Note: the PDK is modified. The flow below ran on ASAP7 with modified .lib files, in which the cells' delays, pin capacitances and power were randomly rescaled. The results are therefore not those of the original ASAP7. The other PDK files (.lef, .gds, wire RC) are unchanged.

<file path="src/rtl/ym_dbg_pkg.sv">
// rtl/ym_dbg_pkg.sv - shared state encoding and sizing helpers for the debug chain cells
package ym_dbg_pkg;

    localparam logic YM_DBG_IDLE  = 1'b0;
    localparam logic YM_DBG_SHIFT = 1'b1;

    typedef enum logic {
        ST_IDLE  = YM_DBG_IDLE,
        ST_SHIFT = YM_DBG_SHIFT
    } ym_dbg_state_t;

    // Counter must hold the value W itself, hence W+1 states.
    function automatic int ym_dbg_cnt_width(input int w);
        return $clog2(w + 1);
    endfunction

endpackage

</file>
<file path="src/rtl/ym_dbg_write_if.sv">
// rtl/ym_dbg_write_if.sv - serial capture / word handshake bundle for ym_dbg_write
interface ym_dbg_write_if #(
    parameter int DATA_WIDTH = 8
) ();
    logic                  c1;
    logic                  c2;
    logic                  start;
    logic                  ser_in;
    logic                  ack;
    logic [DATA_WIDTH-1:0] data_out;
    logic                  valid;
    logic                  overrun;
    logic                  busy;

    modport master (
        output c1, c2, start, ser_in, ack,
        input  data_out, valid, overrun, busy
    );

    modport slave (
        input  c1, c2, start, ser_in, ack,
        output data_out, valid, overrun, busy
    );
endinterface

</file>
<file path="src/rtl/ym_dbg_deser_cnt.sv">
// rtl/ym_dbg_deser_cnt.sv - frame bit counter with restart, increment and terminal count
module ym_dbg_deser_cnt
    import ym_dbg_pkg::*;
#(
    parameter int DATA_WIDTH = 8
) (
    input  logic MCLK,
    input  logic reset,
    input  logic restart,
    input  logic incr,
    output logic tc
);
    localparam int            CW   = ym_dbg_cnt_width(DATA_WIDTH);
    localparam logic [CW-1:0] ONE  = CW'(1);
    localparam logic [CW-1:0] TERM = CW'(DATA_WIDTH);

    logic [CW-1:0] cnt;
    logic [CW-1:0] cnt_step;

    // tc flags the commit that brings the count to W; the counter wraps to 0 there.
    always_comb begin
        cnt_step = restart ? ONE : (cnt + ONE);
        tc       = (restart || incr) && (cnt_step == TERM);
    end

    always_ff @(posedge MCLK or negedge reset) begin
        if (!reset) begin
            cnt <= '0;
        end else if (restart || incr) begin
            cnt <= (cnt_step == TERM) ? '0 : cnt_step;
        end
    end

endmodule

</file>
<file path="src/rtl/ym_dbg_write.sv">
// rtl/ym_dbg_write.sv - debug chain tail: frames LSB-first serial bits into words with valid/ack
module ym_dbg_write
    import ym_dbg_pkg::*;
#(
    parameter int DATA_WIDTH = 8
) (
    input  logic          MCLK,
    input  logic          reset,
    ym_dbg_write_if.slave bus
);
    ym_dbg_state_t         state;
    ym_dbg_state_t         state_next;
    logic                  stage_bit;
    logic                  stage_start;
    logic                  do_shift;
    logic                  restart;
    logic                  incr;
    logic                  tc;
    logic [DATA_WIDTH-1:0] shift_word;
    logic [DATA_WIDTH-1:0] data_q;
    logic                  valid_q;
    logic                  overrun_q;

    always_ff @(posedge MCLK or negedge reset) begin
        if (!reset) begin
            stage_bit   <= 1'b0;
            stage_start <= 1'b0;
        end else if (bus.c1) begin
            stage_bit   <= bus.ser_in;
            stage_start <= bus.start;
        end
    end

    // shift_word is the register contents after this commit; bit 0 of the
    // stored shreg would be shifted out next, so only the upper bits are kept.
    generate
        if (DATA_WIDTH == 1) begin : g_w1
            assign shift_word = stage_bit;
        end else begin : g_wn
            logic [DATA_WIDTH-1:1] shreg;
            assign shift_word = {stage_bit, shreg[DATA_WIDTH-1:1]};
            always_ff @(posedge MCLK or negedge reset) begin
                if (!reset) begin
                    shreg <= '0;
                end else if (do_shift) begin
                    shreg <= shift_word[DATA_WIDTH-1:1];
                end
            end
        end
    endgenerate

    ym_dbg_deser_cnt #(
        .DATA_WIDTH (DATA_WIDTH)
    ) u_cnt (
        .MCLK    (MCLK),
        .reset   (reset),
        .restart (restart),
        .incr    (incr),
        .tc      (tc)
    );

    always_ff @(posedge MCLK or negedge reset) begin
        if (!reset) begin
            state <= ST_IDLE;
        end else begin
            state <= state_next;
        end
    end

    always_comb begin
        state_next = state;
        do_shift   = 1'b0;
        restart    = 1'b0;
        incr       = 1'b0;
        if (bus.c2) begin
            if (stage_start) begin
                restart    = 1'b1;
                do_shift   = 1'b1;
                state_next = ST_SHIFT;
            end else if (state == ST_SHIFT) begin
                incr     = 1'b1;
                do_shift = 1'b1;
            end
            if (tc) begin
                state_next = ST_IDLE;
            end
        end
    end

    always_ff @(posedge MCLK or negedge reset) begin
        if (!reset) begin
            data_q    <= '0;
            valid_q   <= 1'b0;
            overrun_q <= 1'b0;
        end else if (tc) begin
            if (!valid_q || bus.ack) begin
                data_q  <= shift_word;
                valid_q <= 1'b1;
                if (valid_q) begin
                    overrun_q <= 1'b0;
                end
            end else begin
                overrun_q <= 1'b1;
            end
        end else if (bus.ack && valid_q) begin
            valid_q   <= 1'b0;
            overrun_q <= 1'b0;
        end
    end

    assign bus.data_out = data_q;
    assign bus.valid    = valid_q;
    assign bus.overrun  = overrun_q;
    assign bus.busy     = (state == ST_SHIFT);

endmodule

</file>
<file path="src/flat_wrapper.sv">
// flat-port wrapper written by rule: the top's interface ports become plain ports
module ym_dbg_write_flat import ym_dbg_pkg::*;
#(
    parameter int DATA_WIDTH = 8
)
  (MCLK, reset, bus_c1, bus_c2, bus_start, bus_ser_in, bus_ack, bus_data_out, bus_valid, bus_overrun, bus_busy);
  ym_dbg_write_if #(.DATA_WIDTH(DATA_WIDTH)) bus_i ();
  input  logic MCLK;
  input  logic reset;
  input wire logic [$bits(bus_i.c1)-1:0] bus_c1;
  input wire logic [$bits(bus_i.c2)-1:0] bus_c2;
  input wire logic [$bits(bus_i.start)-1:0] bus_start;
  input wire logic [$bits(bus_i.ser_in)-1:0] bus_ser_in;
  input wire logic [$bits(bus_i.ack)-1:0] bus_ack;
  output wire logic [$bits(bus_i.data_out)-1:0] bus_data_out;
  output wire logic [$bits(bus_i.valid)-1:0] bus_valid;
  output wire logic [$bits(bus_i.overrun)-1:0] bus_overrun;
  output wire logic [$bits(bus_i.busy)-1:0] bus_busy;
  assign bus_i.c1 = bus_c1;
  assign bus_i.c2 = bus_c2;
  assign bus_i.start = bus_start;
  assign bus_i.ser_in = bus_ser_in;
  assign bus_i.ack = bus_ack;
  assign bus_data_out = bus_i.data_out;
  assign bus_valid = bus_i.valid;
  assign bus_overrun = bus_i.overrun;
  assign bus_busy = bus_i.busy;
  ym_dbg_write #(.DATA_WIDTH(DATA_WIDTH)) u_core (.MCLK(MCLK), .reset(reset), .bus(bus_i));
endmodule
</file>
<file path="config.mk">
export PLATFORM = asap7
export DESIGN_NAME = ym_dbg_write_flat
export DESIGN_NICKNAME = d
export VERILOG_FILES = /design/src/rtl/ym_dbg_pkg.sv /design/src/rtl/ym_dbg_write_if.sv /design/src/rtl/ym_dbg_deser_cnt.sv /design/src/rtl/ym_dbg_write.sv /design/src/flat_wrapper.sv
export SDC_FILE = /design/constraint.sdc
export NUM_CORES = 1
export LEC_CHECK = 0
export ABC_CLOCK_PERIOD_IN_PS = 650
export BUFFER_PORTS_ARGS = -buffer_cell BUFx2_ASAP7_75t_R
export CAP_MARGIN = 20
export CELL_PAD_IN_SITES_DETAIL_PLACEMENT = 1
export CELL_PAD_IN_SITES_GLOBAL_PLACEMENT = 2
export CORE_MARGIN = 1
export CORE_UTILIZATION = 42
export CORNER = WC
export DETAILED_ROUTE_END_ITERATION = 10
export HOLD_SLACK_MARGIN = 3.0
export PLACE_DENSITY = 0.82
export SLEW_MARGIN = 20
export SYNTH_ARGS = -nofsm -noshare
export SYNTH_HDL_FRONTEND = slang
export SYNTH_SLANG_ARGS = --single-unit
export WC_NLDM_LIB_FILES = /design/modified/asap7sc7p5t_AO_RVT_SS_nldm_211120.lib /design/modified/asap7sc7p5t_INVBUF_RVT_SS_nldm_220122.lib /design/modified/asap7sc7p5t_OA_RVT_SS_nldm_211120.lib /design/modified/asap7sc7p5t_SIMPLE_RVT_SS_nldm_211120.lib /design/modified/asap7sc7p5t_SEQ_RVT_SS_nldm_220123.lib
</file>
<file path="constraint.sdc">
# times in ps, capacitances in fF
create_clock -name MCLK -period 650 [get_ports MCLK]
set_input_delay 65 -clock MCLK [delete_from_list [all_inputs] [get_ports MCLK]]
set_output_delay 65 -clock MCLK [all_outputs]
set_load 1 [all_outputs]
</file>
<file path="asap7_excerpts/config.mk">
# From asap7/config.mk (excerpt)
# The design's config.mk overrides what is set with ?=.
export DONT_USE_CELLS          = *x1p*_ASAP7* *xp*_ASAP7*
export DONT_USE_CELLS          += SDF* ICG*
export PLACE_DENSITY ?= 0.60
export MIN_ROUTING_LAYER       ?= M2
export MIN_CLK_ROUTING_LAYER   ?= M4
export MAX_ROUTING_LAYER       ?= M7
</file>
<file path="asap7_excerpts/tech.lef">
# From asap7/lef/asap7_tech_1x_201209.lef (excerpt)
LAYER M2
  TYPE ROUTING ;
  DIRECTION HORIZONTAL ;
  WIDTH 0.018 ;
  PITCH 0.045 0.036 ;
END M2
LAYER M3
  TYPE ROUTING ;
  DIRECTION VERTICAL ;
  PITCH 0.036 ;
  WIDTH 0.018 ;
END M3
LAYER M4
  TYPE ROUTING ;
  DIRECTION HORIZONTAL ;
  PITCH 0.048 ;
  WIDTH 0.024 ;
END M4
LAYER M5
  TYPE ROUTING ;
  DIRECTION VERTICAL ;
  PITCH 0.048 ;
  WIDTH 0.024 ;
END M5
LAYER M6
  TYPE ROUTING ;
  DIRECTION HORIZONTAL ;
  PITCH 0.064 ;
  WIDTH 0.032 ;
END M6
LAYER M7
  TYPE ROUTING ;
  DIRECTION VERTICAL ;
  PITCH 0.064 ;
  WIDTH 0.032 ;
  TYPE ROUTING ;
  DIRECTION VERTICAL ;
END M7
# From asap7/lef/asap7sc7p5t_28_R_1x_220121a.lef (excerpt)
SITE asap7sc7p5t
  CLASS CORE ;
  SIZE 0.054 BY 0.270 ;
END asap7sc7p5t
</file>
<file path="asap7_excerpts/setRC.tcl">
# From asap7/setRC.tcl (excerpt)
# kohm/um and fF/um, for estimates until the routed wires are extracted.
set_layer_rc -layer M2 -resistance 4.62311E-02 -capacitance 1.84542E-01
set_layer_rc -layer M3 -resistance 3.63251E-02 -capacitance 1.53955E-01
set_layer_rc -layer M4 -resistance 2.03083E-02 -capacitance 1.89434E-01
set_layer_rc -layer M5 -resistance 1.93005E-02 -capacitance 1.71593E-01
set_layer_rc -layer M6 -resistance 1.18619E-02 -capacitance 1.76146E-01
set_layer_rc -layer M7 -resistance 1.25311E-02 -capacitance 1.47030E-01
set_wire_rc -signal -resistance 3.23151E-02 -capacitance 1.73323E-01
set_wire_rc -clock -resistance 5.13971E-02 -capacitance 1.44549E-01
</file>
<file path="asap7_excerpts/modified/cells.lib">
/* modified .lib: these are not the original PDK's values */
/* An excerpt, not the whole library; the values are the modified ones that the flow read. Cells:
   for some kinds of gate, the type with the most total area after synthesis (run 1). It also covers
   part of the worst setup path after synthesis (run 1). Delay tables are given for some arcs of
   that path, cut to the rows and columns near its slews and loads. Of an arc's conditions, only
   those that set its delay on the path are kept. Further tables are examples, with their first few
   index points only. All files have the units and conditions of the first. Everything else is left
   out. */
/* /design/modified/asap7sc7p5t_AO_RVT_SS_nldm_211120.lib (modified) */
library (asap7sc7p5t_AO_RVT_SS_nldm_211120) {
  delay_model : table_lookup;
  capacitive_load_unit (1,ff);
  leakage_power_unit : "1pW";
  time_unit : "1ps";
  voltage_unit : "1V";
  input_threshold_pct_fall : 50;
  input_threshold_pct_rise : 50;
  nom_voltage : 0.63;
  output_threshold_pct_fall : 50;
  output_threshold_pct_rise : 50;
  slew_lower_threshold_pct_fall : 10;
  slew_lower_threshold_pct_rise : 10;
  slew_upper_threshold_pct_fall : 90;
  slew_upper_threshold_pct_rise : 90;
  lu_table_template (delay_template_7x7_x1) {
    variable_1 : input_net_transition;
    variable_2 : total_output_net_capacitance;
  }
  power_lut_template (power_template_7x7_x1) {
    variable_1 : input_transition_time;
    variable_2 : total_output_net_capacitance;
  }
  cell (AOI21x1_ASAP7_75t_R) {
    area : 0.11664;
    leakage_power () {
      value : 1392.75;
    }
    pin (Y) {
      direction : output;
      function : "(!A1 * !B) + (!A2 * !B)";
      timing () {
        related_pin : "A1";
        timing_sense : negative_unate;
        timing_type : combinational;
        cell_rise (delay_template_7x7_x1) {
          index_1 ("5, 10, 20");
          index_2 ("0.36, 0.72, 1.44");
          values ( \
            "11.4423, 13.7776, 18.274", \
            "12.5717, 14.924, 19.4855", \
            "14.7092, 17.1764, 21.7619" \
          );
        }
      }
      internal_power () {
        related_pin : "B";
        when : "(!A1 * !A2)";
        rise_power (power_template_7x7_x1) {
          index_1 ("5, 10, 20");
          index_2 ("0.36, 0.72");
          values ( \
            "0.325056, 0.329037", \
            "0.319454, 0.321565", \
            "0.312989, 0.315067" \
          );
        }
      }
    }
    pin (A1) {
      direction : input;
      capacitance : 1.1324;
      rise_capacitance : 1.12289;
      fall_capacitance : 1.1324;
    }
    pin (A2) {
      direction : input;
      capacitance : 0.973887;
      rise_capacitance : 0.973887;
      fall_capacitance : 0.971413;
    }
    pin (B) {
      direction : input;
      capacitance : 1.17298;
      rise_capacitance : 1.17298;
      fall_capacitance : 1.17066;
    }
  }
}
/* /design/modified/asap7sc7p5t_INVBUF_RVT_SS_nldm_220122.lib (modified) */
library (asap7sc7p5t_INVBUF_RVT_SS_nldm_211120) {
  lu_table_template (delay_template_7x7_x1) {
    variable_1 : input_net_transition;
    variable_2 : total_output_net_capacitance;
  }
  cell (BUFx12f_ASAP7_75t_R) {
    area : 0.26244;
    pin (Y) {
      direction : output;
      function : "A";
      timing () {
        related_pin : "A";
        timing_sense : positive_unate;
        timing_type : combinational;
        cell_fall (delay_template_7x7_x1) {
          index_1 ("40, 80, 160");
          index_2 ("5.76, 11.52");
          values ( \
            "33.7509, 37.0979", \
            "43.1154, 46.642", \
            "55.5396, 59.4317" \
          );
        }
      }
    }
    pin (A) {
      direction : input;
      capacitance : 2.85028;
      rise_capacitance : 2.85028;
      fall_capacitance : 2.84901;
    }
  }
  cell (BUFx6f_ASAP7_75t_R) {
    area : 0.1458;
    leakage_power () {
      value : 4922.21;
    }
    pin (Y) {
      direction : output;
      function : "A";
    }
    pin (A) {
      direction : input;
      capacitance : 1.4662;
      rise_capacitance : 1.4662;
      fall_capacitance : 1.46461;
    }
  }
  cell (INVx1_ASAP7_75t_R) {
    area : 0.04374;
    leakage_power () {
      value : 417.223;
    }
    pin (Y) {
      direction : output;
      function : "!A";
      timing () {
        related_pin : "A";
        timing_sense : negative_unate;
        timing_type : combinational;
        cell_rise (delay_template_7x7_x1) {
          index_1 ("5, 10, 20");
          index_2 ("0.72, 1.44, 2.88");
          values ( \
            "12.0226, 17.6942, 28.8932", \
            "14.1637, 19.8744, 31.0862", \
            "18.4041, 24.2348, 35.4719" \
          );
        }
      }
    }
    pin (A) {
      direction : input;
      capacitance : 0.769759;
      rise_capacitance : 0.769759;
      fall_capacitance : 0.768889;
    }
  }
}
/* /design/modified/asap7sc7p5t_OA_RVT_SS_nldm_211120.lib (modified) */
library (asap7sc7p5t_OA_RVT_SS_nldm_211120) {
  lu_table_template (delay_template_7x7_x1) {
    variable_1 : input_net_transition;
    variable_2 : total_output_net_capacitance;
  }
  power_lut_template (power_template_7x7_x1) {
    variable_1 : input_transition_time;
    variable_2 : total_output_net_capacitance;
  }
  cell (OA21x2_ASAP7_75t_R) {
    area : 0.10206;
    leakage_power () {
      value : 1497.41;
    }
    pin (Y) {
      direction : output;
      function : "(A1 * B) + (A2 * B)";
      timing () {
        related_pin : "B";
        timing_sense : positive_unate;
        timing_type : combinational;
        when : "(A1 * !A2)";
        cell_rise (delay_template_7x7_x1) {
          index_1 ("40, 80, 160");
          index_2 ("1.44, 2.88");
          values ( \
            "57.87, 66.2082", \
            "69.7559, 78.3372", \
            "87.0631, 96.0365" \
          );
        }
      }
      internal_power () {
        related_pin : "B";
        when : "(!A1 * A2)";
        rise_power (power_template_7x7_x1) {
          index_1 ("5, 10");
          index_2 ("1.44, 2.88, 5.76");
          values ( \
            "0.187209, 0.195433, 0.203096", \
            "0.18459, 0.192524, 0.200318" \
          );
        }
      }
    }
    pin (A1) {
      direction : input;
      capacitance : 0.630996;
      rise_capacitance : 0.625247;
      fall_capacitance : 0.630996;
    }
    pin (A2) {
      direction : input;
      capacitance : 0.667797;
      rise_capacitance : 0.667797;
      fall_capacitance : 0.666838;
    }
    pin (B) {
      direction : input;
      capacitance : 0.653878;
      rise_capacitance : 0.653878;
      fall_capacitance : 0.646423;
    }
  }
}
/* /design/modified/asap7sc7p5t_SIMPLE_RVT_SS_nldm_211120.lib (modified) */
library (asap7sc7p5t_SIMPLE_RVT_SS_nldm_211120) {
  lu_table_template (delay_template_7x7_x1) {
    variable_1 : input_net_transition;
    variable_2 : total_output_net_capacitance;
  }
  cell (AND2x2_ASAP7_75t_R) {
    area : 0.08748;
    leakage_power () {
      value : 1377.66;
    }
    pin (Y) {
      direction : output;
      function : "(A * B)";
    }
    pin (A) {
      direction : input;
      capacitance : 0.451971;
      rise_capacitance : 0.451971;
      fall_capacitance : 0.441526;
    }
    pin (B) {
      direction : input;
      capacitance : 0.495292;
      rise_capacitance : 0.494787;
      fall_capacitance : 0.495292;
    }
  }
  cell (AND5x2_ASAP7_75t_R) {
    area : 0.2916;
    pin (Y) {
      direction : output;
      function : "(A * B * C * D * E)";
      timing () {
        related_pin : "D";
        timing_sense : positive_unate;
        timing_type : combinational;
        cell_fall (delay_template_7x7_x1) {
          index_1 ("40, 80");
          index_2 ("5.76, 11.52");
          values ( \
            "56.549, 69.7984", \
            "69.0418, 82.2796" \
          );
        }
      }
    }
    pin (A) {
      direction : input;
      capacitance : 0.940122;
      rise_capacitance : 0.937512;
      fall_capacitance : 0.940122;
    }
    pin (B) {
      direction : input;
      capacitance : 0.893954;
      rise_capacitance : 0.893954;
      fall_capacitance : 0.862769;
    }
    pin (C) {
      direction : input;
      capacitance : 0.921438;
      rise_capacitance : 0.921438;
      fall_capacitance : 0.889611;
    }
    pin (D) {
      direction : input;
      capacitance : 0.890805;
      rise_capacitance : 0.890805;
      fall_capacitance : 0.851592;
    }
    pin (E) {
      direction : input;
      capacitance : 0.876751;
      rise_capacitance : 0.876751;
      fall_capacitance : 0.838497;
    }
  }
  cell (NAND2x1_ASAP7_75t_R) {
    area : 0.08748;
    leakage_power () {
      value : 1223.88;
    }
    pin (Y) {
      direction : output;
      function : "(!A) + (!B)";
    }
    pin (A) {
      direction : input;
      capacitance : 1.09138;
      rise_capacitance : 1.09138;
      fall_capacitance : 1.05306;
    }
    pin (B) {
      direction : input;
      capacitance : 1.09084;
      rise_capacitance : 1.09074;
      fall_capacitance : 1.09084;
    }
  }
  cell (NAND2x2_ASAP7_75t_R) {
    area : 0.1458;
    pin (Y) {
      direction : output;
      function : "(!A) + (!B)";
      timing () {
        related_pin : "B";
        timing_sense : negative_unate;
        timing_type : combinational;
        cell_rise (delay_template_7x7_x1) {
          index_1 ("10, 20, 40");
          index_2 ("1.44, 2.88");
          values ( \
            "17.5063, 23.6011", \
            "21.7789, 27.6701", \
            "28.6206, 36.3803" \
          );
        }
      }
    }
    pin (A) {
      direction : input;
      capacitance : 2.11364;
      rise_capacitance : 2.11364;
      fall_capacitance : 2.04179;
    }
    pin (B) {
      direction : input;
      capacitance : 2.25492;
      rise_capacitance : 2.25492;
      fall_capacitance : 2.2522;
    }
  }
  cell (NOR2x1_ASAP7_75t_R) {
    area : 0.08748;
    leakage_power () {
      value : 770.942;
    }
    pin (Y) {
      direction : output;
      function : "(!A * !B)";
    }
    pin (A) {
      direction : input;
      capacitance : 0.977813;
      rise_capacitance : 0.949616;
      fall_capacitance : 0.977813;
    }
    pin (B) {
      direction : input;
      capacitance : 0.99388;
      rise_capacitance : 0.99388;
      fall_capacitance : 0.992088;
    }
  }
  cell (NOR3x2_ASAP7_75t_R) {
    area : 0.2916;
    pin (Y) {
      direction : output;
      function : "(!A * !B * !C)";
      timing () {
        related_pin : "B";
        timing_sense : negative_unate;
        timing_type : combinational;
        cell_fall (delay_template_7x7_x1) {
          index_1 ("40, 80, 160, 320");
          index_2 ("1.44, 2.88");
          values ( \
            "29.8343, 34.6596", \
            "40.6416, 47.4425", \
            "56.9548, 65.9761", \
            "81.3785, 93.7019" \
          );
        }
      }
    }
    pin (A) {
      direction : input;
      capacitance : 2.60358;
      rise_capacitance : 2.60358;
      fall_capacitance : 2.59549;
    }
    pin (B) {
      direction : input;
      capacitance : 2.53426;
      rise_capacitance : 2.46585;
      fall_capacitance : 2.53426;
    }
    pin (C) {
      direction : input;
      capacitance : 2.32982;
      rise_capacitance : 2.2407;
      fall_capacitance : 2.32982;
    }
  }
  cell (OR2x2_ASAP7_75t_R) {
    area : 0.08748;
    leakage_power () {
      value : 1237.41;
    }
    pin (Y) {
      direction : output;
      function : "(A) + (B)";
      timing () {
        related_pin : "A";
        timing_sense : positive_unate;
        timing_type : combinational;
        cell_rise (delay_template_7x7_x1) {
          index_1 ("5, 10, 20");
          index_2 ("1.44, 2.88");
          values ( \
            "28.36, 34.1287", \
            "30.4073, 36.1705", \
            "34.2863, 40.0347" \
          );
        }
      }
    }
    pin (A) {
      direction : input;
      capacitance : 0.619675;
      rise_capacitance : 0.608682;
      fall_capacitance : 0.619675;
    }
    pin (B) {
      direction : input;
      capacitance : 0.637736;
      rise_capacitance : 0.637736;
      fall_capacitance : 0.636418;
    }
  }
  cell (TIEHIx1_ASAP7_75t_R) {
    area : 0.04374;
    leakage_power () {
      value : 0.959242;
    }
    pin (H) {
      direction : output;
      function : "1";
    }
  }
}
/* /design/modified/asap7sc7p5t_SEQ_RVT_SS_nldm_220123.lib (modified) */
library (asap7sc7p5t_SEQ_RVT_SS_nldm_220123) {
  lu_table_template (delay_template_7x7) {
    variable_1 : input_net_transition;
    variable_2 : total_output_net_capacitance;
  }
  power_lut_template (passive_power_template_7x1) {
    variable_1 : input_transition_time;
  }
  cell (DFFASRHQNx1_ASAP7_75t_R) {
    area : 0.37908;
    leakage_power () {
      value : 3884.26;
    }
    pin (QN) {
      direction : output;
      function : "IQN";
      timing () {
        related_pin : "CLK";
        timing_sense : non_unate;
        timing_type : rising_edge;
        cell_rise (delay_template_7x7) {
          index_1 ("5, 10");
          index_2 ("2.88, 5.76, 11.52");
          values ( \
            "117.4, 144.4, 191.34", \
            "119.641, 146.641, 193.584" \
          );
        }
      }
    }
    pin (CLK) {
      direction : input;
      capacitance : 0.460021;
      rise_capacitance : 0.460021;
      fall_capacitance : 0.4594;
      internal_power () {
        when : "(!D * !RESETN * !SETN * !QN)";
        rise_power (passive_power_template_7x1) {
          index_1 ("5, 10");
          values ( \
            "0.286562, 0.28444" \
          );
        }
      }
    }
    pin (D) {
      direction : input;
      capacitance : 0.55948;
      rise_capacitance : 0.55948;
      fall_capacitance : 0.552995;
    }
    pin (RESETN) {
      direction : input;
      capacitance : 0.746267;
      rise_capacitance : 0.746267;
      fall_capacitance : 0.74313;
    }
    pin (SETN) {
      direction : input;
      capacitance : 1.08799;
      rise_capacitance : 1.08799;
      fall_capacitance : 1.08745;
    }
    ff (IQN,IQNN) {
      clear : "!SETN";
      clocked_on : "CLK";
      next_state : "!D";
      preset : "!RESETN";
    }
  }
}
</file>
(results with the modified .lib)
-- Word-level counts from Yosys, hierarchy flattened
Cells that the tools add are included.
- reduce and logical (&&, ||, !) cells: 11
- add/sub/neg operators: 1
- equal/unequal tests: 3
- muxes and demuxes: 17
- operator list (kind ; number):
    2-to-1 mux 1 bit ; 15
    2-to-1 mux 4 bit ; 2
    AND reduction 2 bit ; 4
    adder 4 x 1 -> 4 bit (second input constant) ; 1
    equality test 4 bit (second input constant) ; 1
    nonzero test 2 bit ; 2
    != test 3 bit (second input constant) ; 1
    logical AND 1 bit ; 2
    logical OR 1 bit ; 2
    != test 2 bit (second input constant) ; 1
    logical NOT 1 bit ; 1
- flip-flop bits (word level): 24
- logic and storage cells: 40

-- Depth between registers and ports, before layout
Gate-level depths: netlist (run 1).
- word-level depth: 7
- depth in mapped cells: 6
- mapped depth without buffers: 4

-- Cells and area by module
Synthesis (run 1) repeated with hierarchy kept, for this count alone.
- cell total of the unflattened synthesis: 100
- area total of the unflattened synthesis: 15.907 um^2
- by module, submodules not included (module ; cells an instance ; sequential area each (um^2) ; instances ; area each (um^2)):
    ym_dbg_write ; 81 ; 7.582 ; 1 ; 12.947
    ym_dbg_deser_cnt ; 19 ; 1.516 ; 1 ; 2.960

-- Worst setup path before layout (run 1)
OpenSTA, ideal clock, no wires.
- path type: register to register
- start point: reg u_core.u_cnt.cnt[0]
- end point: reg u_core.data_q[1], in the netlist u_core.bus.data_out[1]
- buffers on the path: 1
- clock period less this slack: 413.1 ps
- setup slack: 236.9 ps
- cell stages (with the launch flop): 6
- data arrival time: 369.6 ps
- required time: 606.5 ps
- path through: DFFASRHQNx1 -> NOR3x2 -> AND5x2 -> BUFx12f -> NAND2x2 -> OA21x2
- cells in the longest elaborated chain, start to end: 5
- RTL lines (what ; line ; RTL):
    start: declaration ; ym_dbg_deser_cnt.sv:17 ; logic [CW-1:0] cnt;
    start signal: assignment ; ym_dbg_deser_cnt.sv:30 ; cnt <= (cnt_step == TERM) ? '0 : cnt_step;
    adder 4 x 1 -> 4 bit ; ym_dbg_deser_cnt.sv:22 ; cnt_step = restart ? ONE : (cnt + ONE);
    2-to-1 mux 4 bit ; ym_dbg_deser_cnt.sv:22 ;
    equality test 4 bit ; ym_dbg_deser_cnt.sv:23 ; tc = (restart || incr) && (cnt_step == TERM);
    logical AND 1 bit ; ym_dbg_deser_cnt.sv:23 ;
    AND reduction 2 bit (no source line) ; -- ;
    end signal: assignment ; ym_dbg_write.sv:97 ; data_q <= shift_word;
    end: declaration ; ym_dbg_write.sv:20 ; logic [DATA_WIDTH-1:0] data_q;
Every way passes these cells.
A chain may end at the register's enable or synchronous reset.

-- Final worst setup path (run 1)
- start point: reg u_core.state, in the netlist u_core.bus.busy
- end point: reg u_core.data_q[5], in the netlist u_core.bus.data_out[5]
- cells in the longest elaborated chain, start to end: 6
- RTL lines (what ; line ; RTL):
    start: declaration ; ym_dbg_write.sv:11 ; ym_dbg_state_t state;
    start signal: assignment ; ym_dbg_write.sv:66 ; state <= state_next;
    2-to-1 mux 1 bit ; ym_dbg_write.sv:80 ; end else if (state == ST_SHIFT) begin
    2-to-1 mux 1 bit ; ym_dbg_write.sv:76 ; if (stage_start) begin
    2-to-1 mux 1 bit ; ym_dbg_write.sv:75 ; if (bus.c2) begin
    logical OR 1 bit ; ym_dbg_deser_cnt.sv:23 ;
    logical AND 1 bit ; ym_dbg_deser_cnt.sv:23 ;
    AND reduction 2 bit (no source line) ; -- ;
Every way passes these cells.

-- Use of the excerpt's cells after synthesis (run 1)
- cells by type (cell ; number ; area of all instances (um^2)):
    DFFASRHQNx1 ; 24 ; 9.098
    OA21x2 ; 12 ; 1.225
    AOI21x1 ; 8 ; 0.933
    AND2x2 ; 8 ; 0.700
    INVx1 ; 16 ; 0.700
    NAND2x1 ; 6 ; 0.525
    NOR2x1 ; 4 ; 0.350
    AND5x2 ; 1 ; 0.292
    BUFx6f ; 2 ; 0.292
    NAND2x2 ; 2 ; 0.292
    NOR3x2 ; 1 ; 0.292
    BUFx12f ; 1 ; 0.262
    OR2x2 ; 1 ; 0.087
    TIEHIx1 ; 1 ; 0.044
    other types (9) ; 17 ; 1.706
    all cells ; 104 ; 16.796

-- Slew, load and delay along the worst setup path after synthesis (run 1)
OpenSTA, ideal clock, no wires.
- path type: register to register
- launch clock arrival: 0.0 ps
- arc by arc (cell ; arc ; edges ; input slew (ps) ; fanout ; load capacitance (fF) ; arc delay (ps)):
    DFFASRHQNx1 ; CLK->QN ; rise->rise ; 0.0 ; 5 ; 5.70 ; 141.6
    NOR3x2 ; B->Y ; rise->fall ; 121.0 ; 3 ; 1.86 ; 51.3
    AND5x2 ; D->Y ; fall->fall ; 51.3 ; 7 ; 9.39 ; 68.4
    BUFx12f ; A->Y ; fall->fall ; 48.5 ; 10 ; 9.84 ; 38.1
    NAND2x2 ; B->Y ; fall->rise ; 16.5 ; 1 ; 0.65 ; 17.0
    OA21x2 ; B->Y ; rise->rise ; 40.8 ; 1 ; 0.56 ; 53.0
- data arrival time: 369.6 ps
- required time: 606.5 ps
- setup slack: 236.9 ps

(results with the modified .lib)
==> flow_metrics.env, run 1 <==
export IMPL_status="completed"
export IMPL_numCtsBuffers=3
export IMPL_pin_count=18
export IMPL_clock_path_buffers=2
export IMPL_cts_num_sinks=24
export IMPL_setup_viol=0
export IMPL_cts_tree="built"
export IMPL_slew_headroom_pct=41.6
export IMPL_antenna_cells=0
export IMPL_slew_viol_final=0
export IMPL_synth_top_area_share_pct=54.2
export IMPL_die_w_um=8.32
export IMPL_m3_length_um=136
export IMPL_ys_flop_type="DFFASRHQNx1"
export IMPL_port_buffers=17
export IMPL_synth_adder_area_share_pct=0
export IMPL_wirelength_m2_um=101
export IMPL_grtUsageTotal_pct=5.23
export IMPL_final_core_util_pct=52.5
export IMPL_synthToLayoutAreaGrowth_pct=21.7
export IMPL_first_pass_iters=3
export IMPL_setup_slack_ps=183
export IMPL_fp_dieArea_um2=69.3
export IMPL_coreArea_um2=38.9
export IMPL_hp_class="in -> async"
export IMPL_postRouteAntennaNets=0
export IMPL_yosysSeqAreaShare_pct=54.2
export IMPL_maxCapViolations=0
export IMPL_htree_levels=1
export IMPL_skew_ps=8.93
export IMPL_dp_hpwl_um=209
export IMPL_drt_iter0_markers=23
export IMPL_wl_um=269
export IMPL_post_place_ws_ps=190
export IMPL_yosys_warnings=1
export IMPL_clkTransAtPathRegs_ps=63
export IMPL_synth_comb_area_leader="compound AO/OA/AOI/OAI gates"
export IMPL_cts_root_buf="BUFx2"
export IMPL_dp_cells=186
export IMPL_place_congestion=0.475
export IMPL_crit_start="u_core.bus.busy"
export IMPL_num_fill_cells=275
export IMPL_grt_max_degree=25
export IMPL_drive_gt1_share_pct=34.5
export IMPL_grt_pass1_wl_um=449
export IMPL_tns_ps=0
export IMPL_drc_errors=0
export IMPL_tightest_slew_ps=187
export IMPL_finalCriticalPeriod_ps=467
export IMPL_rows=23
export IMPL_synth_area_leader_cell="DFFASRHQNx1"
export IMPL_vias=1043
export IMPL_crit_path_start_kind="flip-flop"
export IMPL_fmax_mhz=2140
export IMPL_fin_cells=194
export IMPL_total_power_mw=0.151
export IMPL_netlist_area_um2=16.8
export IMPL_finalHoldViolCount=0
export IMPL_wire_per_inst_um=1.39
export IMPL_seq_area_um2=9.10
export IMPL_leakage_nw=138
export IMPL_multi_input_area_um2=6.33
export IMPL_end_kind="flip-flop"
export IMPL_cp_max_fo=16
export IMPL_synth_area_per_cell_um2=0.162
export IMPL_rr_startpoint="u_core.bus.busy"
export IMPL_ys_top_cells_by_area="DFFASRHQNx1 (54%), OA21x2 (7.3%), AOI21x1 (5.6%), AND2x2 (4.2%), AO21x1 (4.2%)"
export IMPL_die_y_um=8.32
export IMPL_yosysUniqueCellTypes=23
export IMPL_grt_pass1_vias=1030
export IMPL_worst_ep_arrival_time_ps=509
export IMPL_async_flop_share_pct=100
export IMPL_synthCells=104
export IMPL_pwr_density_cell_mw_per_mm2=7370
export IMPL_start_util_pct=43.2
export IMPL_cp_required_ps=692
export IMPL_ir_drop_uv=2240
export IMPL_synth_simple_area_share_pct=18.1
export IMPL_crit_type="reg -> reg"
export IMPL_ctsResizeCount=0
export IMPL_rsz0062_at_grt="false"
export IMPL_clock_latency_ps=72
export IMPL_r2r_setup_slack_ps=183
export IMPL_wl_m4_um=17
export IMPL_fin_crit_sh_pct=71.9
export IMPL_via_per_inst=5.38
export IMPL_overflow=0
export IMPL_synth_compound_area_share_pct=19.5
export IMPL_layout_nets=156
export IMPL_ys_seq_elements=24
export IMPL_synth_xor_area_share_pct=0
## state kept, by name (all words and copies together), names as in the netlist
| name | count |
|---|---|
| u_core.bus.valid | 1 |
| u_core.g_wn.shreg | 7 |
| u_core.stage_bit | 1 |
| u_core.bus.busy | 1 |
| u_core.stage_start | 1 |
| u_core.bus.overrun | 1 |
| u_core.u_cnt.cnt | 4 |
| u_core.bus.data_out | 8 |
## routing by layer
metal,vias to the layer above,part of all wire (%),GRT usage (%)
M7,-,0,0
M6,0,0,0
M5,0,4.5,2.24
M4,16,6.3,1.95
M3,52,51,10.8
M2,578,38,10.6
M1,397,-,-
## critical path, cell delays in order (launching register included)
cell and delay, ps:
DFFASRHQNx1 192, NOR3x2 57, AND5x2 87, NAND2x1 43
OA21x2 56
## Yosys cell counts, types with 2 or more instances
library cell	count
AND2x2	8
BUFx6f	2
AOI21x1	8
NAND2x2	2
DFFASRHQNx1	24
AND3x1	2
NAND2x1	6
INVx1	16
NOR2x1	4
AO21x1	8
OA21x2	12
## per-stage QoR
step	instance area, um2	hold slack (ps)
after floorplan	17.8	30.8
after global placement	19.8	90.6
after detailed placement	19.8	91.1
after CTS	20.4	8.45
after global routing	20.4	15.6
final	20.4	14.4
## layout by cell type (no fill, tap or decap), types with 2 or more instances in the layout
cell type,instances
BUFx2,24
DFFASRHQNx1,24
TIEHIx1,24
INVx1,16
OA21x2,12
AO21x1,8
AOI21x1,8
AND2x2,8
NAND2x1,6
NOR2x1,4
NAND2x2,2
AND3x1,2
## area by class of cell
class | count | area share [%]
well taps | 46 | 6.56
tie cells | 24 | 5.14
flip-flops and latches | 24 | 44.5
clock buffers | 4 | 1.93
repair buffers | 21 | 7.49
multi-input cells | 59 | 31.0
inverters | 16 | 3.42
## power by group
group / total [mW] / internal, mW / switching (mW)
Clock: 0.0204 / 0.00958 / 0.0108
Combinational: 0.0513 / 0.0313 / 0.0199
Sequential: 0.0789 / 0.0665 / 0.0123
## logic make-up after synthesis
logic type             after synthesis
AO/OA/AOI/OAI                       31
buffers and inverters               20
flip-flops                          24
other                                1
AND/OR/NAND/NOR                     28
## repair_timing
action	CTS	global route
setup buffers	0	0
endpoints found under the hold margin	26	1
endpoints found under the setup margin	0	0
hold buffers	3	1
## final timing paths
kind	endpoint	cells past startpoint
worst max-delay path	u_core.bus.data_out[5]	4
worst min-delay path	u_core.bus.data_out[7]	2
worst max register to register	u_core.bus.data_out[5]	4
worst min register to register	u_core.g_wn.shreg[1]	1
max in group asynchronous	u_core.g_wn.shreg[3]	2
min in group MCLK	u_core.bus.valid	3
Note: power is estimated with default switching activity, not from simulation.
==> run 2: changes to the inputs <==
--- a/config.mk
+++ b/config.mk
@@ -5,17 +5,18 @@
 export SDC_FILE = /design/constraint.sdc
 export NUM_CORES = 1
 export LEC_CHECK = 0
-export ABC_CLOCK_PERIOD_IN_PS = 650
+export ABC_AREA = 1
+export ABC_CLOCK_PERIOD_IN_PS = 439
 export BUFFER_PORTS_ARGS = -buffer_cell BUFx2_ASAP7_75t_R
 export CAP_MARGIN = 20
 export CELL_PAD_IN_SITES_DETAIL_PLACEMENT = 1
 export CELL_PAD_IN_SITES_GLOBAL_PLACEMENT = 2
 export CORE_MARGIN = 1
-export CORE_UTILIZATION = 42
+export CORE_UTILIZATION = 38
 export CORNER = WC
 export DETAILED_ROUTE_END_ITERATION = 10
 export HOLD_SLACK_MARGIN = 3.0
-export PLACE_DENSITY = 0.82
+export PLACE_DENSITY = 0.77
 export SLEW_MARGIN = 20
 export SYNTH_ARGS = -nofsm -noshare
 export SYNTH_HDL_FRONTEND = slang
==> constraint.sdc (replaced) <==
# times in ps, capacitances in fF
create_clock -name MCLK -period 439 [get_ports MCLK]
set_input_delay 43.9 -clock MCLK [delete_from_list [all_inputs] [get_ports MCLK]]
set_output_delay 43.9 -clock MCLK [all_outputs]
set_load 1 [all_outputs]
(results with the modified .lib)
==> flow_metrics.env, run 2 <==
export IMPL_yosys_warnings=1
export IMPL_cp_max_fo=10
export IMPL_drt_iter0_markers=20
export IMPL_setup_slack_ps=59.8
export IMPL_cts_setup_buffers=0
export IMPL_status="completed"
export IMPL_first_pass_iters=2
export IMPL_finalCriticalPeriod_ps=379
export IMPL_hold_path_cell_count=4
export IMPL_grtUsageTotal_pct=5.12
export IMPL_slew_viol_final=0
export IMPL_final_common_cell="BUFx2"
export IMPL_cp_required_ps=490
export IMPL_ir_drop_uv=1710
export IMPL_synth_top_area_share_pct=55.1
export IMPL_async_flop_share_pct=100
export IMPL_leakage_nw=143
export IMPL_layout_nets=166
export IMPL_grt_pass1_wl_um=486
export IMPL_tightest_slew_ps=160
export IMPL_pwr_density_cell_mw_per_mm2=11000
export IMPL_fp_dieArea_um2=73.8
export IMPL_wire_per_inst_um=1.31
export IMPL_place_congestion=0.483
export IMPL_hold_start="bus_ack"
export IMPL_hp_class="in -> reg"
export IMPL_post_place_ws_ps=63.9
export IMPL_synth_area_per_cell_um2=0.153
export IMPL_r2r_setup_slack_ps=60
export IMPL_die_w_um=8.59
export IMPL_worst_ep_arrival_time_ps=430
export IMPL_numCtsBuffers=3
export IMPL_synthCells=108
export IMPL_maxCapViolations=0
export IMPL_total_power_mw=0.231
export IMPL_port_buffers=17
export IMPL_synthToLayoutAreaGrowth_pct=26.9
export IMPL_postRouteAntennaNets=0
export IMPL_ctsResizeCount=0
export IMPL_cts_tree="built"
export IMPL_rows=24
export IMPL_coreArea_um2=42.3
export IMPL_synth_area_leader_cell="DFFASRHQNx1"
export IMPL_fin_crit_sh_pct=86.4
export IMPL_layout_common_cells="BUFx2 (27), DFFASRHQNx1 (24), TIEHIx1 (24), INVx1 (23), AOI21x1 (20)"
export IMPL_synth_most_common_cell="DFFASRHQNx1"
export IMPL_clock_path_buffers=2
export IMPL_cts_num_sinks=24
export IMPL_grt_pass1_vias=1075
export IMPL_pin_count=18
export IMPL_dp_hpwl_um=207
export IMPL_antenna_cells=0
export IMPL_finalHoldViolCount=0
export IMPL_ys_seq_elements=24
export IMPL_ys_top_cells_by_area="DFFASRHQNx1 (55%), AOI21x1 (14%), AO21x1 (6.9%), INVx1 (6.1%), AND2x2 (5.8%)"
export IMPL_setup_viol=0
export IMPL_yosysSeqAreaShare_pct=55.1
export IMPL_clkTransAtPathRegs_ps=63
export IMPL_end_kind="flip-flop"
export IMPL_yosysUniqueCellTypes=18
export IMPL_htree_levels=1
export IMPL_min_to="u_core.bus.overrun"
export IMPL_rr_worst_depth=6
export IMPL_largest_reg_flops=8
export IMPL_fmax_mhz=2640
export IMPL_drc_errors=0
export IMPL_start_util_pct=39.0
export IMPL_cts_root_buf="BUFx2"
export IMPL_synth_commonest_cells="DFFASRHQNx1 (24), INVx1 (23), AOI21x1 (20)"
export IMPL_clock_latency_ps=72
export IMPL_crit_type="reg -> reg"
export IMPL_fin_cells=206
export IMPL_drive_gt1_share_pct=31.0
export IMPL_rsz0062_at_grt="false"
export IMPL_wl_um=269
export IMPL_die_y_um=8.59
export IMPL_grt_max_degree=25
export IMPL_dp_cells=195
export IMPL_timing_rr_end="u_core.u_cnt.cnt[2]"
export IMPL_netlist_area_um2=16.5
export IMPL_vias=1020
export IMPL_skew_ps=8.37
export IMPL_crit_path_start_kind="flip-flop"
export IMPL_rr_startpoint="u_core.bus.busy"
export IMPL_tns_ps=0
export IMPL_via_per_inst=4.95
export IMPL_overflow=0
export IMPL_ys_flop_type="DFFASRHQNx1"
export IMPL_slew_headroom_pct=50.1
[run 2: changes by cell type after synthesis, moves of 3 or more]
cell     delta
OA21x2     -12
AND2x2      +3
INVx1       +7
AO21x1      +5
AOI21x1    +12
NAND2x1     -5
[run 2: routing by layer]
| layer | vias up | track usage [%] | wire length, um |
|---|---|---|---|
| M1 | 408 | - | - |
| M2 | 569 | 10.8 | 112 |
| M3 | 31 | 10.4 | 133 |
| M4 | 12 | 1.48 | 13 |
| M5 | 0 | 2.24 | 9 |
| M6 | 0 | 0 | 0 |
| M7 | - | 0 | 0 |
[run 2: metrics by stage]
stage	hold WS (ps)	util, %	area (um2)
final	7.31	49.4	20.9
after global routing	3.52	49.4	20.9
after CTS	6.87	49.4	20.9
after detailed placement	58.9	47.3	20.0
after global placement	58.7	47.3	20.0
after floorplan	9.72	-	17.5
[run 2: final cells by class]
type / instances / area, um2
inverter: 26 / 1.24
clock buffer: 4 / 0.394
multi-input combinational: 56 / 6.01
tap: 48 / 1.40
tie: 24 / 1.05
timing repair buffer: 24 / 1.75
sequential: 24 / 9.10
fill: 295 / 21.4
[run 2: repair_timing]
action	CTS	global route
setup endpoints to repair	0	0
hold endpoints to repair	27	0
hold buffers	7	0
[run 2: cells by family after synthesis]
group | count (synthesis) | share of synthesized area [%]
other | 1 | 0.265
buffers and inverters | 27 | 8.22
AND/OR/NAND/NOR | 21 | 14.0
flip-flops | 24 | 55.1
AO/OA/AOI/OAI | 35 | 22.3
[run 2: how the worst max path moves through the flow]
stage / start / to / cells after the start
floorplan: u_core.bus.busy / u_core.u_cnt.cnt[2] / 6
global placement: u_core.bus.busy / u_core.u_cnt.cnt[2] / 6
detailed placement: u_core.bus.busy / u_core.u_cnt.cnt[2] / 6
CTS: u_core.bus.busy / u_core.u_cnt.cnt[2] / 6
global route: u_core.bus.busy / u_core.u_cnt.cnt[2] / 6
finish: u_core.bus.busy / u_core.u_cnt.cnt[2] / 6
[run 2: power by group]
part	total [mW]	switching, mW	internal [mW]
clock	0.0303	0.0161	0.0142
combinational	0.0882	0.0398	0.0483
sequential	0.112	0.0136	0.0984
total	0.231	0.0695	0.161
[run 2: worst max-delay path, stage by stage, from the launching register on]
cell and delay, ps:
DFFASRHQNx1 160, INVx4 27, AND2x4 36, NOR2x2 37, INVx4 38, AO21x1 34
AND2x4 24
==> run 3: changes to the inputs <==
--- a/config.mk
+++ b/config.mk
@@ -16,7 +16,7 @@
 export CORNER = WC
 export DETAILED_ROUTE_END_ITERATION = 10
 export HOLD_SLACK_MARGIN = 3.0
-export PLACE_DENSITY = 0.77
+export PLACE_DENSITY = 0.81
 export SLEW_MARGIN = 20
 export SYNTH_ARGS = -nofsm -noshare
 export SYNTH_HDL_FRONTEND = slang
(results with the modified .lib)
==> flow_metrics.env, run 3 (synthesized netlist as in run 2, its figures left out) <==
export IMPL_status="completed"
export IMPL_wire_per_inst_um=1.33
export IMPL_die_w_um=8.59
export IMPL_grt_pass1_vias=1043
export IMPL_rr_startpoint="u_core.bus.busy"
export IMPL_fp_dieArea_um2=73.8
export IMPL_vias=1013
export IMPL_cts_num_sinks=24
export IMPL_setup_viol=0
export IMPL_htree_levels=1
export IMPL_critPathSlowestCell="DFFASRHQNx1"
export IMPL_final_common_cell="BUFx2"
export IMPL_layout_common_cells="BUFx2 (27), DFFASRHQNx1 (24), TIEHIx1 (24), INVx1 (23), AOI21x1 (20)"
export IMPL_slew_viol_final=0
export IMPL_path_cells="INVx4, AND2x4, NOR2x2, INVx4, AO21x1, AND2x4"
export IMPL_clock_path_buffers=2
export IMPL_cts_hold_buf=7
export IMPL_fmax_mhz=2630
export IMPL_cp_required_ps=489
export IMPL_dp_hpwl_um=207
export IMPL_overflow=0
export IMPL_first_pass_iters=2
export IMPL_coreArea_um2=42.3
export IMPL_hold_start="bus_ack"
export IMPL_multi_input_area_um2=6.01
export IMPL_wl_um=273
export IMPL_ir_drop_uv=2030
export IMPL_maxCapViolations=0
export IMPL_pin_count=18
export IMPL_cp_max_fo=10
export IMPL_worst_ep_arrival_time_ps=430
export IMPL_drt_iter0_markers=4
export IMPL_hp_class="in -> reg"
export IMPL_cp_slowest_stage_delay_ps=160
export IMPL_end_kind="flip-flop"
export IMPL_cts_tree="built"
export IMPL_grtUsageTotal_pct=4.94
export IMPL_worst_path_buf_inv=2
export IMPL_grt_pass1_wl_um=465
export IMPL_cts_setup_buffers=0
export IMPL_clock_latency_ps=72
export IMPL_seq_area_um2=9.10
export IMPL_tns_ps=0
export IMPL_numCtsBuffers=3
export IMPL_slew_headroom_pct=49.2
export IMPL_drive_gt1_share_pct=31.0
export IMPL_dp_cells=195
export IMPL_pwr_density_cell_mw_per_mm2=11000
export IMPL_crit_start="u_core.bus.busy"
export IMPL_drc_errors=0
export IMPL_layout_nets=166
export IMPL_postRouteAntennaNets=0
export IMPL_clkTransAtPathRegs_ps=62
export IMPL_largest_reg_flops=8
export IMPL_skew_ps=8.14
export IMPL_grt_max_degree=25
export IMPL_crit_type="reg -> reg"
export IMPL_ctsResizeCount=0
export IMPL_finalHoldViolCount=0
export IMPL_via_per_inst=4.92
export IMPL_cts_root_buf="BUFx2"
export IMPL_fin_cells=206
export IMPL_antenna_cells=0
export IMPL_rows=24
export IMPL_leakage_nw=143
export IMPL_final_core_util_pct=49.4
export IMPL_fin_crit_sh_pct=86.6
export IMPL_tightest_slew_ps=163
export IMPL_finalCriticalPeriod_ps=380
export IMPL_crit_path_start_kind="flip-flop"
export IMPL_place_congestion=0.497
export IMPL_num_fill_cells=297
export IMPL_synthToLayoutAreaGrowth_pct=26.9
export IMPL_path_delay_family="flip-flops"
export IMPL_start_util_pct=39.0
export IMPL_die_y_um=8.59
export IMPL_rsz0062_at_grt="false"
export IMPL_port_buffers=17
-- run 3: cell counts in the layout (fill, tap and decap cells not counted) --
Identical to the previous run, type by type.
-- run 3: worst register-to-register path: cells and delay by family, from the launching register on --
kind            cells  stage delay (ps)
compound gates      1               35
simple gates        3               97
flops               1              160
buf+inv             2               66
-- run 3: worst paths after layout --
check	cells past startpoint	endpoint	slack, ps
max	6	u_core.u_cnt.cnt[2]	59
min	4	u_core.bus.overrun	9
max reg2reg	6	u_core.u_cnt.cnt[2]	59
min reg2reg	1	u_core.bus.data_out[3]	91
max in group asynchronous	3	u_core.g_wn.shreg[6]	373
min in group asynchronous	3	u_core.bus.valid	13
-- run 3: power breakdown --
| group | switching [mW] | total, mW | internal (mW) |
|---|---|---|---|
| combinational | 0.0399 | 0.0884 | 0.0484 |
| sequential | 0.0139 | 0.112 | 0.0984 |
| clock | 0.0159 | 0.0301 | 0.0142 |
-- run 3: layer usage --
metal  share of wire, %  wire length, um  vias to the layer above  GRT usage [%]
M7                    0                0                        -              0
M4                  4.8               13                       11           1.92
M3                   53              144                       27           10.5
M6                    0                0                        0              0
M5                  2.9                8                        0           2.07
M2                   39              106                      567           9.48
M1                    -                -                      408              -
-- run 3: area by class of cell --
| cell class | instances | area share, % |
|---|---|---|
| Multi-Input combinational cell | 56 | 28.7 |
| Clock buffer | 4 | 1.88 |
| Inverter | 26 | 5.92 |
| Timing Repair Buffer | 24 | 8.36 |
| Sequential cell | 24 | 43.5 |
| Tap cell | 48 | 6.69 |
| Tie cell | 24 | 5.01 |
-- run 3: per-stage QoR --
step	setup WS [ps]	hold slack (ps)	total power [mW]	area (um2)
2_1_floorplan	75.9	9.72	0.182	17.5
3_3_place_gp	69.9	58.4	0.202	20.0
3_5_place_dp	64.2	58.8	0.203	20.0
4_1_cts	57.4	6.92	0.233	20.9
5_1_grt	45.7	5.58	0.238	20.9
6_report	58.8	9.01	0.231	20.9
